===== src/rtl/dbg_cmd_initiator.sv =====
// Debug command initiator: turns host read/write requests into set-address and data
// commands for a bus master, with an address cache and a per-phase response timeout.
module dbg_cmd_initiator #(
  parameter int TIMEOUT_CYCLES = 1024
) (
  input  logic        clk,
  input  logic        reset,
  input  logic        req_valid,
  input  logic        req_write,
  input  logic [31:0] req_addr,
  input  logic [31:0] req_wdata,
  output logic        req_ready,
  output logic        done_valid,
  output logic [31:0] done_rdata,
  output logic        done_err,
  output logic        cmd_stb,
  output logic [33:0] cmd_word,
  input  logic        cmd_busy,
  input  logic        rsp_stb,
  input  logic [33:0] rsp_word
);

  typedef enum logic [2:0] {
    IDLE, ADDR_CMD, ADDR_WAIT, DATA_CMD, DATA_WAIT, DONE
  } state_t;

  localparam logic [15:0] TCNT_LAST = 16'(TIMEOUT_CYCLES - 1);

  state_t      state;
  logic        lat_write;
  logic [29:0] lat_addr;
  logic [31:0] lat_wdata;
  logic [29:0] cache_addr;
  logic        cache_vld;
  logic [15:0] tcnt;
  logic [1:0]  rsp_code;
  logic [1:0]  data_expect;
  logic        unused_addr_bits;

  function automatic logic [33:0] addr_cmd(input logic [29:0] word_addr);
    return {2'b10, 1'b0, 1'b1, word_addr};
  endfunction

  function automatic logic [33:0] data_cmd(input logic write, input logic [31:0] wdata);
    return write ? {2'b01, wdata} : {2'b00, 32'h0};
  endfunction

  assign rsp_code         = rsp_word[33:32];
  assign data_expect      = lat_write ? 2'b00 : 2'b01;
  assign req_ready        = (state == IDLE);
  assign unused_addr_bits = ^req_addr[1:0];

  always_ff @(posedge clk or negedge reset) begin
    if (!reset) begin
      state      <= IDLE;
      lat_write  <= 1'b0;
      lat_addr   <= '0;
      lat_wdata  <= '0;
      cache_addr <= '0;
      cache_vld  <= 1'b0;
      tcnt       <= '0;
      cmd_stb    <= 1'b0;
      cmd_word   <= '0;
      done_valid <= 1'b0;
      done_err   <= 1'b0;
      done_rdata <= '0;
    end else begin
      case (state)
        IDLE: begin
          if (req_valid) begin
            lat_write <= req_write;
            lat_addr  <= req_addr[31:2];
            lat_wdata <= req_wdata;
            cmd_stb   <= 1'b1;
            // A cached address lets the data command go out directly.
            if (!cache_vld || cache_addr != req_addr[31:2]) begin
              state    <= ADDR_CMD;
              cmd_word <= addr_cmd(req_addr[31:2]);
            end else begin
              state    <= DATA_CMD;
              cmd_word <= data_cmd(req_write, req_wdata);
            end
          end
        end
        ADDR_CMD: begin
          if (!cmd_busy) begin
            cmd_stb <= 1'b0;
            tcnt    <= '0;
            state   <= ADDR_WAIT;
          end
        end
        ADDR_WAIT: begin
          if (rsp_stb && rsp_code == 2'b10) begin
            cache_addr <= lat_addr;
            cache_vld  <= 1'b1;
            cmd_word   <= data_cmd(lat_write, lat_wdata);
            cmd_stb    <= 1'b1;
            state      <= DATA_CMD;
          end else if ((rsp_stb && rsp_code == 2'b11) || tcnt == TCNT_LAST) begin
            cache_vld  <= 1'b0;
            done_valid <= 1'b1;
            done_err   <= 1'b1;
            state      <= DONE;
          end else begin
            tcnt <= tcnt + 16'd1;
          end
        end
        DATA_CMD: begin
          if (!cmd_busy) begin
            cmd_stb <= 1'b0;
            tcnt    <= '0;
            state   <= DATA_WAIT;
          end
        end
        DATA_WAIT: begin
          if (rsp_stb && rsp_code == data_expect) begin
            if (!lat_write) done_rdata <= rsp_word[31:0];
            done_valid <= 1'b1;
            done_err   <= 1'b0;
            state      <= DONE;
          end else if ((rsp_stb && rsp_code == 2'b11) || tcnt == TCNT_LAST) begin
            cache_vld  <= 1'b0;
            done_valid <= 1'b1;
            done_err   <= 1'b1;
            state      <= DONE;
          end else begin
            tcnt <= tcnt + 16'd1;
          end
        end
        DONE: begin
          done_valid <= 1'b0;
          done_err   <= 1'b0;
          state      <= IDLE;
        end
        default: state <= IDLE;
      endcase
    end
  end

endmodule


===== config.mk =====
export PLATFORM = ihp-sg13g2
export DESIGN_NAME = dbg_cmd_initiator
export DESIGN_NICKNAME = d
export VERILOG_FILES = /design/src/rtl/dbg_cmd_initiator.sv
export SDC_FILE = /design/constraint.sdc
export NUM_CORES = 1
export LEC_CHECK = 0
export ABC_AREA = 1
export ABC_CLOCK_PERIOD_IN_PS = 4700
export BUFFER_PORTS_ARGS = -buffer_cell sg13g2_buf_2
export CAP_MARGIN = 10
export CORE_MARGIN = 22
export CORE_UTILIZATION = 51
export CTS_CLUSTER_SIZE = 7
export DETAILED_ROUTE_END_ITERATION = 7
export PLACE_DENSITY = 0.77
export REMOVE_ABC_BUFFERS = 1
export SYNTH_ARGS = -nofsm -noshare
export SYNTH_HDL_FRONTEND = slang
export SYNTH_SLANG_ARGS = --single-unit

===== constraint.sdc =====
create_clock -name clk -period 4.7 [get_ports clk]
set_clock_uncertainty 0.1 [all_clocks]
set_input_delay 0.47 -clock clk [delete_from_list [all_inputs] [get_ports clk]]
set_output_delay 0.47 -clock clk [all_outputs]
set_load 0.005 [all_outputs]

==> results.ini, run 1 <==
[status]
outcome = finished with violations
violations = fanout limit

[placed_design]
portBuffers = 171
pre_cts_ws_ps = 1950
dp_hpwl_mm = 25.0
gp_congestion = 0.529

[critical_path]
arrival_ps = 2430
path_class = input pin to register
cp-end-kind = register
cp_max_fo = 8
critPathLaunchType = input pin
crit_required_ps = 4840

[clock_tree]
cts_setup_buffers = 0
cts_resized = 0
cts_buffer_depth = 3
cts-buffers-inserted = 49
clock_sinks = 182
ctsHoldBuffers = 0
cts-root-buf = buf_8
htreeDepth = 5
clk_latency_ps = 370
cts.clk_slew.worst_paths_ps = 30
cts_tree = built

[sta]
layout_setup_ws_ps = 2410
whs_ps = 175
fanout_violations = 1
fin_crit_ps = 2290
finalCritPeriodShare_pct = 48.7
tns_ps = 0
slew_headroom_pct = 85.7
tightest_slew_ps = 358
max_freq_ghz = 0.437
timing_hold_violations_final = 0
report.final.setup_viol = 0
rsz0062_at_grt = false
maxSlewViolCount = 0

[synth]
ys_warn_count = 1
synth.top_cells.by_area = dfrbpq_1 (59%), mux2_1 (8.3%), nor2_1 (5.6%)
synth_seq_cells = 182
ys_seq_area_share_pct = 58.8
avgSynthCellArea_um2 = 17.6
synth-main-ff-cell = dfrbpq_1
post-synth-top-area-cell = dfrbpq_1
yosysTopAreaCellShare_pct = 58.8
synthDistinctLibCells = 29
synth_common_cells = dfrbpq_1 (182), nor2_1 (117), inv_1 (97)
synth_area_mm2 = 0.0152
synthCells = 863
yosys.cell_count.top_type = dfrbpq_1

[routing]
dr.pass1.iters = 6
vias = 6662
wl_metal3_mm = 13.6
drt-total-wl_mm = 31.7
via_per_inst = 5.87
wire_per_inst_um = 27.9
dr_wl_metal4_um = 920
wl_metal2_mm = 17.2
ant_nets = 0
drt_iter0_drc = 337
drc = 0

[die]
core_mm2 = 0.0292
start_util_pct = 51.8
dieArea_mm2 = 0.0468
num_io_pins = 174
dieHeight_um = 216
die_w_um = 216
rows = 45
taps = 0

[pwr]
pwr-share-comb_pct = 21.4
switchingPower_uw = 1400
seqPwrFrac_pct = 54.0
internal_power_uw = 4710
vdd_drop_max_mv = 4.48
p_leak_uw = 0.793
power.density_mw_per_mm2 = 330
switching_share_pct = 23.0
p_clk_share_pct = 24.6

[global_routing]
gr-total-overflow = 0
grt_usage_pct = 9.17
grt_max_degree = 17
grt_pass1_wl_mm = 49.8
antenna_found_initial = 0
first_global_vias = 7147

[finish]
nNetsFinal = 1231
antennaDiodeCount = 0
final_util_pct = 63.4
area_growth_pct = 22.2
n_fill_cell = 1466
drive_gt1_share_pct = 20.5

[flow_run]
drv_cap = 0

[hold_path]
hp-class = input pin to register

==> state kept, by name (all words and copies together), names as in the netlist <==
name,flops
cache_vld,1
tcnt,16
cmd_word,34
lat_wdata,32
cache_addr,30
state,3
lat_addr,30
lat_write,1
done_valid,1
done_rdata,32
cmd_stb,1
done_err,1
==> path summary, 6_finish.rpt <==
kind | end | start | slack (ps) | cells after the start
max | cmd_word[18] | req_addr[25] | 2410 | 14
min | lat_write | req_write | 170 | 3
max in group asynchronous | done_rdata[12] | reset | 2990 | 6
min in group asynchronous | lat_wdata[20] | reset | 440 | 2
min reg2reg | done_err | done_err | 180 | 2
max reg2reg | cmd_word[18] | cache_addr[0] | 2430 | 13
==> logic make-up after synthesis <==
group                  Yosys count  share of synthesized area [%]
buffers and inverters          138                           5.78
flip-flops                     182                           58.8
multiplexers                    69                           8.26
AO/OA/AOI/OAI                  178                           11.1
XOR/XNOR                        10                          0.958
AND/OR/NAND/NOR                286                           15.1
==> cell type report <==
cell class	count	area [um2]	share of cell area (%)
flip-flops and latches	182	8920	48.1
multi-input cells	543	5360	29.0
repair buffers	253	2150	11.6
clock buffers	49	1500	8.12
inverters	98	535	2.89
clock inverters	10	54.4	0.294
==> power groups by stage <==
| stage | clock [uW] | sequential [uW] | combinational, uW |
|---|---|---|---|
| after detailed placement | 0 | 3320 | 1310 |
| after global placement | 0 | 3290 | 1270 |
| after global routing | 1580 | 3350 | 1480 |
| final | 1500 | 3300 | 1310 |
| after CTS | 1510 | 3310 | 1320 |
| after floorplan | 0 | 3270 | 807 |
==> metal layers <==
layer	track usage (%)	part of all wire (%)	vias up
Metal5	0	0	-
Metal4	0.225	2.9	0
Metal3	14.1	43	128
Metal2	23.4	54	3001
Metal1	-	-	3533
==> worst max-delay path, stage by stage <==
cell and delay, ps:
buf_2 60, inv_1 110, o21ai_1 100, nor3_1 80, nor2b_1 110, inv_1 40, nor3_1 150, nand2_1 210
buf_1 170, nor2b_1 270, buf_1 270, buf_1 220, a21oi_1 110, nor2_1 70
==> cells in the final DEF, fill, tap and decap left out <==
| cell type | netlist | final |
|---|---|---|
| and2_1 | 3 | 3 |
| buf_8 | 2 | 33 |
| nor3_2 | 2 | 2 |
| inv_1 | 97 | 107 |
| xor2_1 | 5 | 5 |
| buf_16 | 0 | 16 |
| xnor2_1 | 5 | 5 |
| nand2b_1 | 5 | 5 |
| buf_1 | 28 | 82 |
| and3_1 | 1 | 1 |
| dfrbpq_1 | 182 | 182 |
| a21oi_2 | 1 | 1 |
| a21o_1 | 7 | 7 |
| nor4_1 | 2 | 2 |
| nand3_1 | 27 | 27 |
| nor3_1 | 15 | 15 |
| inv_2 | 1 | 1 |
| nand2b_2 | 1 | 1 |
| a221oi_1 | 2 | 2 |
| nor2_1 | 117 | 117 |
| nor2b_1 | 20 | 20 |
| nand2_2 | 5 | 5 |
| mux2_1 | 69 | 69 |
| nand4_1 | 5 | 5 |
| o21ai_1 | 72 | 72 |
| a21oi_1 | 84 | 84 |
| nor2_2 | 3 | 3 |
| nand2_1 | 80 | 80 |
| a22oi_1 | 12 | 12 |
| buf_2 | 10 | 171 |
==> stage by stage <==
| step | area [um2] | std cells | power (uW) |
|---|---|---|---|
| 6_report | 18500 | 1135 | 6120 |
| 5_1_grt | 18500 | 1135 | 6420 |
| 4_1_cts | 18500 | 1135 | 6140 |
| 3_5_place_dp | 17000 | 1076 | 4630 |
| 3_3_place_gp | 17000 | 1076 | 4570 |
| 2_1_floorplan | 14800 | 823 | 4070 |
No activity file was read; power rests on OpenSTA's default activity.
==> run 2: changes to the inputs <==
Settings changed: ABC_CLOCK_PERIOD_IN_PS 4700 to 2300.
Clock period 4.7 ns to 2.3 ns, I/O delays scaled along.
==> results.ini, run 2 (same netlist as run 1, synthesis figures left out) <==
[routing]
drc = 0
drt-total-wl_mm = 34.2
vias = 7297
via_per_inst = 5.88
ant_nets = 0
wl_metal2_mm = 19.0
dr.pass1.iters = 4
wl_metal3_mm = 14.2
wire_per_inst_um = 27.5
dr_wl_metal4_um = 947
drt_iter0_drc = 401

[sta]
fin_crit_ps = 2050
max_freq_ghz = 0.487
maxSlewViolCount = 0
finalCritPeriodShare_pct = 89.3
timing_hold_violations_final = 0
slew_headroom_pct = 80.0
rsz0062_at_grt = false
tightest_slew_ps = 503
whs_ps = 24.3
report.final.setup_viol = 0
fanout_violations = 1

[placed_design]
gp_congestion = 0.528
dp_hpwl_mm = 25.0
dpl_cell_area_mm2 = 0.0171
place_inst = 1089
portBuffers = 171

[die]
die_w_um = 216
dieArea_mm2 = 0.0468
taps = 0
core_mm2 = 0.0292
rows = 45
dieHeight_um = 216
start_util_pct = 51.8
num_io_pins = 174

[critical_path]
crit_required_ps = 2450
r2r_end = cmd_word[7]
r2r-start = state[2]
reg2reg_depth = 12
worst_path_most_repeated_cell = nor2_1
path_class = input pin to register
path_depth = 15
cp-end-kind = register
worstSetupEndpoint = cmd_word[22]
crit_path_cell_trace = dlygate4sd3_1 > buf_2 > inv_1 > nor2_1 > nor2_1 > nand2_1 > nor2_1 > nand4_1 > nor3_1 > nand2_1 > nor2b_2 > inv_1 > nor2b_1 > nor3_1 > nor2_1
crit_buf_inv = 4
crit_path_start = req_addr[24]
cpLargestDelayFamily = simple AND/OR/NAND/NOR gates
critPathLaunchType = input pin
crit_slowest_cell = dlygate4sd3_1
critPathMaxStageDelay_ps = 370
r2r_slack_ps = 400
cp_max_fo = 8
arrival_ps = 2200

[clock_tree]
cts_buffer_depth = 3
htreeDepth = 5
clock_sinks = 182
clk_latency_ps = 370
cts-buffers-inserted = 49
cts-root-buf = buf_8
cts_tree = built
cts.clk_slew.worst_paths_ps = 30

[finish]
nNetsFinal = 1338
final_common_cell = dfrbpq_1
regMostFlops = cmd_word
post-route-cell-area_mm2 = 0.0202
final_util_pct = 69.0
antennaDiodeCount = 0
fin_cells = 1242
area_growth_pct = 33.0
drive_gt1_share_pct = 19.3
final_cell_mix = dfrbpq_1 (182), buf_2 (177), nor2_1 (117), inv_1 (107), dlygate4sd3_1 (94)
reg_top3 = cmd_word x34, done_rdata x32, lat_wdata x32
largest_register_ffs = 34

[global_routing]
first_global_vias = 7583
gr-total-overflow = 0
antenna_found_initial = 0
grt_pass1_wl_mm = 52.6
grt_usage_pct = 9.67
grt_max_degree = 17

[flow_run]
drv_cap = 0

[pwr]
vdd_drop_max_mv = 13.0
p_leak_uw = 0.738
power.density_mw_per_mm2 = 629

[status]
outcome = finished with violations
violations = fanout limit

[hold_path]
hp-class = input pin to asynchronous set/reset pin

[run 2: cell count changes in the layout (fill, tap and decap cells not counted)]
cell / delta
dlygate4sd3_1: +94
buf_1: +7
buf_2: +6
nor2b_1: -1
nor2b_2: +1
[run 2: repair_timing]
item,in CTS,in global routing
hold buffers,94,0
endpoints found under the setup margin,0,27
resized for setup,0,1
hold endpoints to repair,112,0
setup buffers,0,0
[run 2: stage by stage]
stage	TNS (ps)	setup slack [ps]	power [uW]
CTS	0	42.0	12700
detailed placement	0	28.6	9470
global placement	0	90.9	9360
floorplan	-118130	-1920	8320
global route	0	60.3	13200
finish	0	246	12700
[run 2: cell type report]
| cell class | count | area (um2) |
|---|---|---|
| multi-input cells | 543 | 5370 |
| repair buffers | 360 | 3790 |
| flip-flops and latches | 182 | 8920 |
| clock inverters | 10 | 54.4 |
| fillers | 1315 | 9070 |
| clock buffers | 49 | 1500 |
| inverters | 98 | 535 |
[run 2: layer usage]
metal / vias to the layer above / GRT usage, % / share of wire, %
Metal1: 3735 / - / -
Metal2: 3422 / 25.7 / 56
Metal3: 140 / 14.3 / 42
Metal4: 0 / 0 / 2.8
Metal5: - / 0 / 0
[run 2: how the worst min path moves through the flow]
stage | from | endpoint | slack [ps]
3_5_place_dp | tcnt[7] | tcnt[7] | 180
4_1_cts | reset | lat_wdata[14] | 10
3_3_place_gp | cache_addr[9] | cache_addr[9] | 180
6_report | reset | lat_wdata[14] | 20
5_1_grt | reset | cmd_word[17] | 20
2_1_floorplan | tcnt[6] | tcnt[6] | 160
[run 2: power by group]
| group | internal [uW] | switching (uW) |
|---|---|---|
| logic | 1370 | 1460 |
| clock network | 2080 | 1010 |
| registers | 6280 | 481 |
==> run 3: changes to the inputs <==
Settings changed: ABC_AREA 1 to not set, PLACE_DENSITY 0.77 to 0.76.
==> results.ini, run 3 <==
[sta]
fanout_violations = 1
layout_setup_ws_ps = 470
maxSlewViolCount = 0
max_freq_ghz = 0.546
timing_hold_violations_final = 0
finalCritPeriodShare_pct = 79.6
fin_crit_ps = 1830
report.final.setup_viol = 0
slew_headroom_pct = 84.2
tns_ps = 0
rsz0062_at_grt = false
tightest_slew_ps = 396

[pwr]
p_total_uw = 13400
p_leak_uw = 0.879
power.density_mw_per_mm2 = 616
vdd_drop_max_mv = 10.2

[routing]
ant_nets = 0
vias = 7990
drt-total-wl_mm = 38.6
drc = 0
drt_iter0_drc = 634
wire_per_inst_um = 31.3
via_per_inst = 6.48
dr.pass1.iters = 5

[synth]
synth_comb_area_leader = multiplexers
synth_area_mm2 = 0.0170
ys_seq_area_share_pct = 52.5
synth_compound_area_share_pct = 8.93
synthDistinctLibCells = 33
yosys-mux-area-fraction_pct = 16.6
post-synth-top-area-cell = dfrbpq_1
synth-main-ff-cell = dfrbpq_1
yosysTopAreaCellShare_pct = 52.5
yosys.area_share.xor_xnor_pct = 2.74
synth_seq_cells = 182
synthCells = 857
yosys.cell_count.top_type = dfrbpq_1
synth.top_cells.by_area = dfrbpq_1 (53%), mux2_1 (17%), a21oi_1 (5.8%)
avgSynthCellArea_um2 = 19.8
ys_warn_count = 1
yosys.area_share.simple_pct = 14.3
synth_common_cells = dfrbpq_1 (182), mux2_1 (155), a21oi_1 (108)

[global_routing]
first_global_vias = 8280
grt_usage_pct = 9.92
gr-total-overflow = 0
grt_max_degree = 17
grt_pass1_wl_mm = 58.8
antenna_found_initial = 0

[critical_path]
r2r_end = done_rdata[6]
cp-end-kind = register
worstSetupEndpoint = done_rdata[6]
path_class = register to register
r2r_slack_ps = 470
reg2reg_depth = 5
r2r-start = lat_write
critPathLaunchType = register
cpLargestDelayFamily = simple AND/OR/NAND/NOR gates
path_depth = 5
crit_buf_inv = 1
critPathMaxStageDelay_ps = 400
crit_slowest_cell = nand4_1
crit_path_cell_trace = xor2_1 > nand4_1 > nor2_2 > buf_1 > mux2_1
crit_required_ps = 2450
arrival_ps = 1980
crit_path_start = lat_write
cp_max_fo = 8

[finish]
n_fill_cell = 1538
final_cell_mix = dfrbpq_1 (182), buf_2 (181), mux2_1 (155), a21oi_1 (108), buf_1 (108)
largest_register_ffs = 34
antennaDiodeCount = 0
drive_gt1_share_pct = 19.7
multiInputGateArea_mm2 = 0.00722
nNetsFinal = 1329
final_common_cell = dfrbpq_1
regMostFlops = cmd_word
post-route-cell-area_mm2 = 0.0218
seqCellArea_mm2 = 0.00892
final_util_pct = 66.0
area_growth_pct = 28.4
reg_top3 = cmd_word x34, done_rdata x32, lat_wdata x32

[clock_tree]
clock_sinks = 182
cts-buffers-inserted = 49
clk_latency_ps = 370
cts_buffer_depth = 3
cts.clk_slew.worst_paths_ps = 30
htreeDepth = 5
cts-root-buf = buf_8
cts_tree = built

[die]
core_mm2 = 0.0330
rows = 48
dieArea_mm2 = 0.0513
taps = 0
start_util_pct = 51.4
dieHeight_um = 226
die_w_um = 226
num_io_pins = 174

[status]
outcome = finished with violations
violations = fanout limit

[placed_design]
dpl_cell_area_mm2 = 0.0187
portBuffers = 171
dp_hpwl_mm = 28.6
gp_congestion = 0.563
pre_cts_ws_ps = 447

[hold_path]
hp-class = input pin to register

[flow_run]
drv_cap = 0

run 3: cell types whose count changed after synthesis, moves of 13 or more:
| cell | previous run | this run |
|---|---|---|
| a21oi_1 | 84 | 108 |
| and3_1 | 1 | 38 |
| buf_2 | 10 | 24 |
| inv_1 | 97 | 16 |
| mux2_1 | 69 | 155 |
| nand4_1 | 5 | 51 |
| nor2_1 | 117 | 11 |
| nor2b_1 | 20 | 7 |
| o21ai_1 | 72 | 19 |
| xnor2_1 | 5 | 31 |
run 3: worst min path at each step:
stage                         to    startpoint  cells past startpoint
finish              lat_addr[10]  req_addr[12]                      3
global route        lat_addr[10]  req_addr[12]                      3
CTS                 lat_addr[10]  req_addr[12]                      3
detailed placement      done_err      done_err                      2
global placement    lat_addr[10]  lat_addr[10]                      2
floorplan           lat_addr[10]  lat_addr[10]                      2
run 3: cells by family (layout without fill, tap and decap cells):
kind of cell | count (synthesis) | count (layout)
simple gates | 247 | 247
flops | 182 | 182
compound gates | 156 | 156
mux | 155 | 155
buf+inv | 85 | 461
xor+xnor | 32 | 32
run 3: stage by stage:
stage / cells / hold slack [ps]
2_1_floorplan: 788 / 163
3_3_place_gp: 1081 / 176
3_5_place_dp: 1081 / 184
4_1_cts: 1233 / 11.7
5_1_grt: 1233 / 18.4
6_report: 1233 / 24.1
run 3: where the power goes:
| group | internal (uW) | switching (uW) | total [uW] |
|---|---|---|---|
| Clock | 2080 | 1030 | 3100 |
| Combinational | 1830 | 1870 | 3700 |
| Sequential | 6120 | 502 | 6620 |
run 3: what timing repair did:
item,CTS,global route
resized for setup,0,0
hold buffers,93,0
setup buffers,0,0
endpoints found under the hold margin,94,0
run 3: worst register-to-register path, stage by stage, from the launching register on:
cell	delay, ps
dfrbpq_1	260
xor2_1	220
nand4_1	400
nor2_2	240
buf_1	280
mux2_1	220
run 3: cell type report:
cell class,count,share of cell area (%)
Clock buffer,49,6.90
Clock inverter,10,0.250
Inverter,16,0.400
Multi-Input combinational cell,590,33.1
Sequential cell,182,40.9
Timing Repair Buffer,386,18.4
run 3: routing by layer:
metal | part of all wire, % | vias up | wire length, um | track usage [%]
Metal5 | 0.19 | - | 75 | 0
Metal3 | 43 | 261 | 16800 | 15.6
Metal2 | 53 | 3748 | 20300 | 24.9
Metal4 | 3.6 | 6 | 1380 | 0.190
Metal1 | - | 3975 | - | -
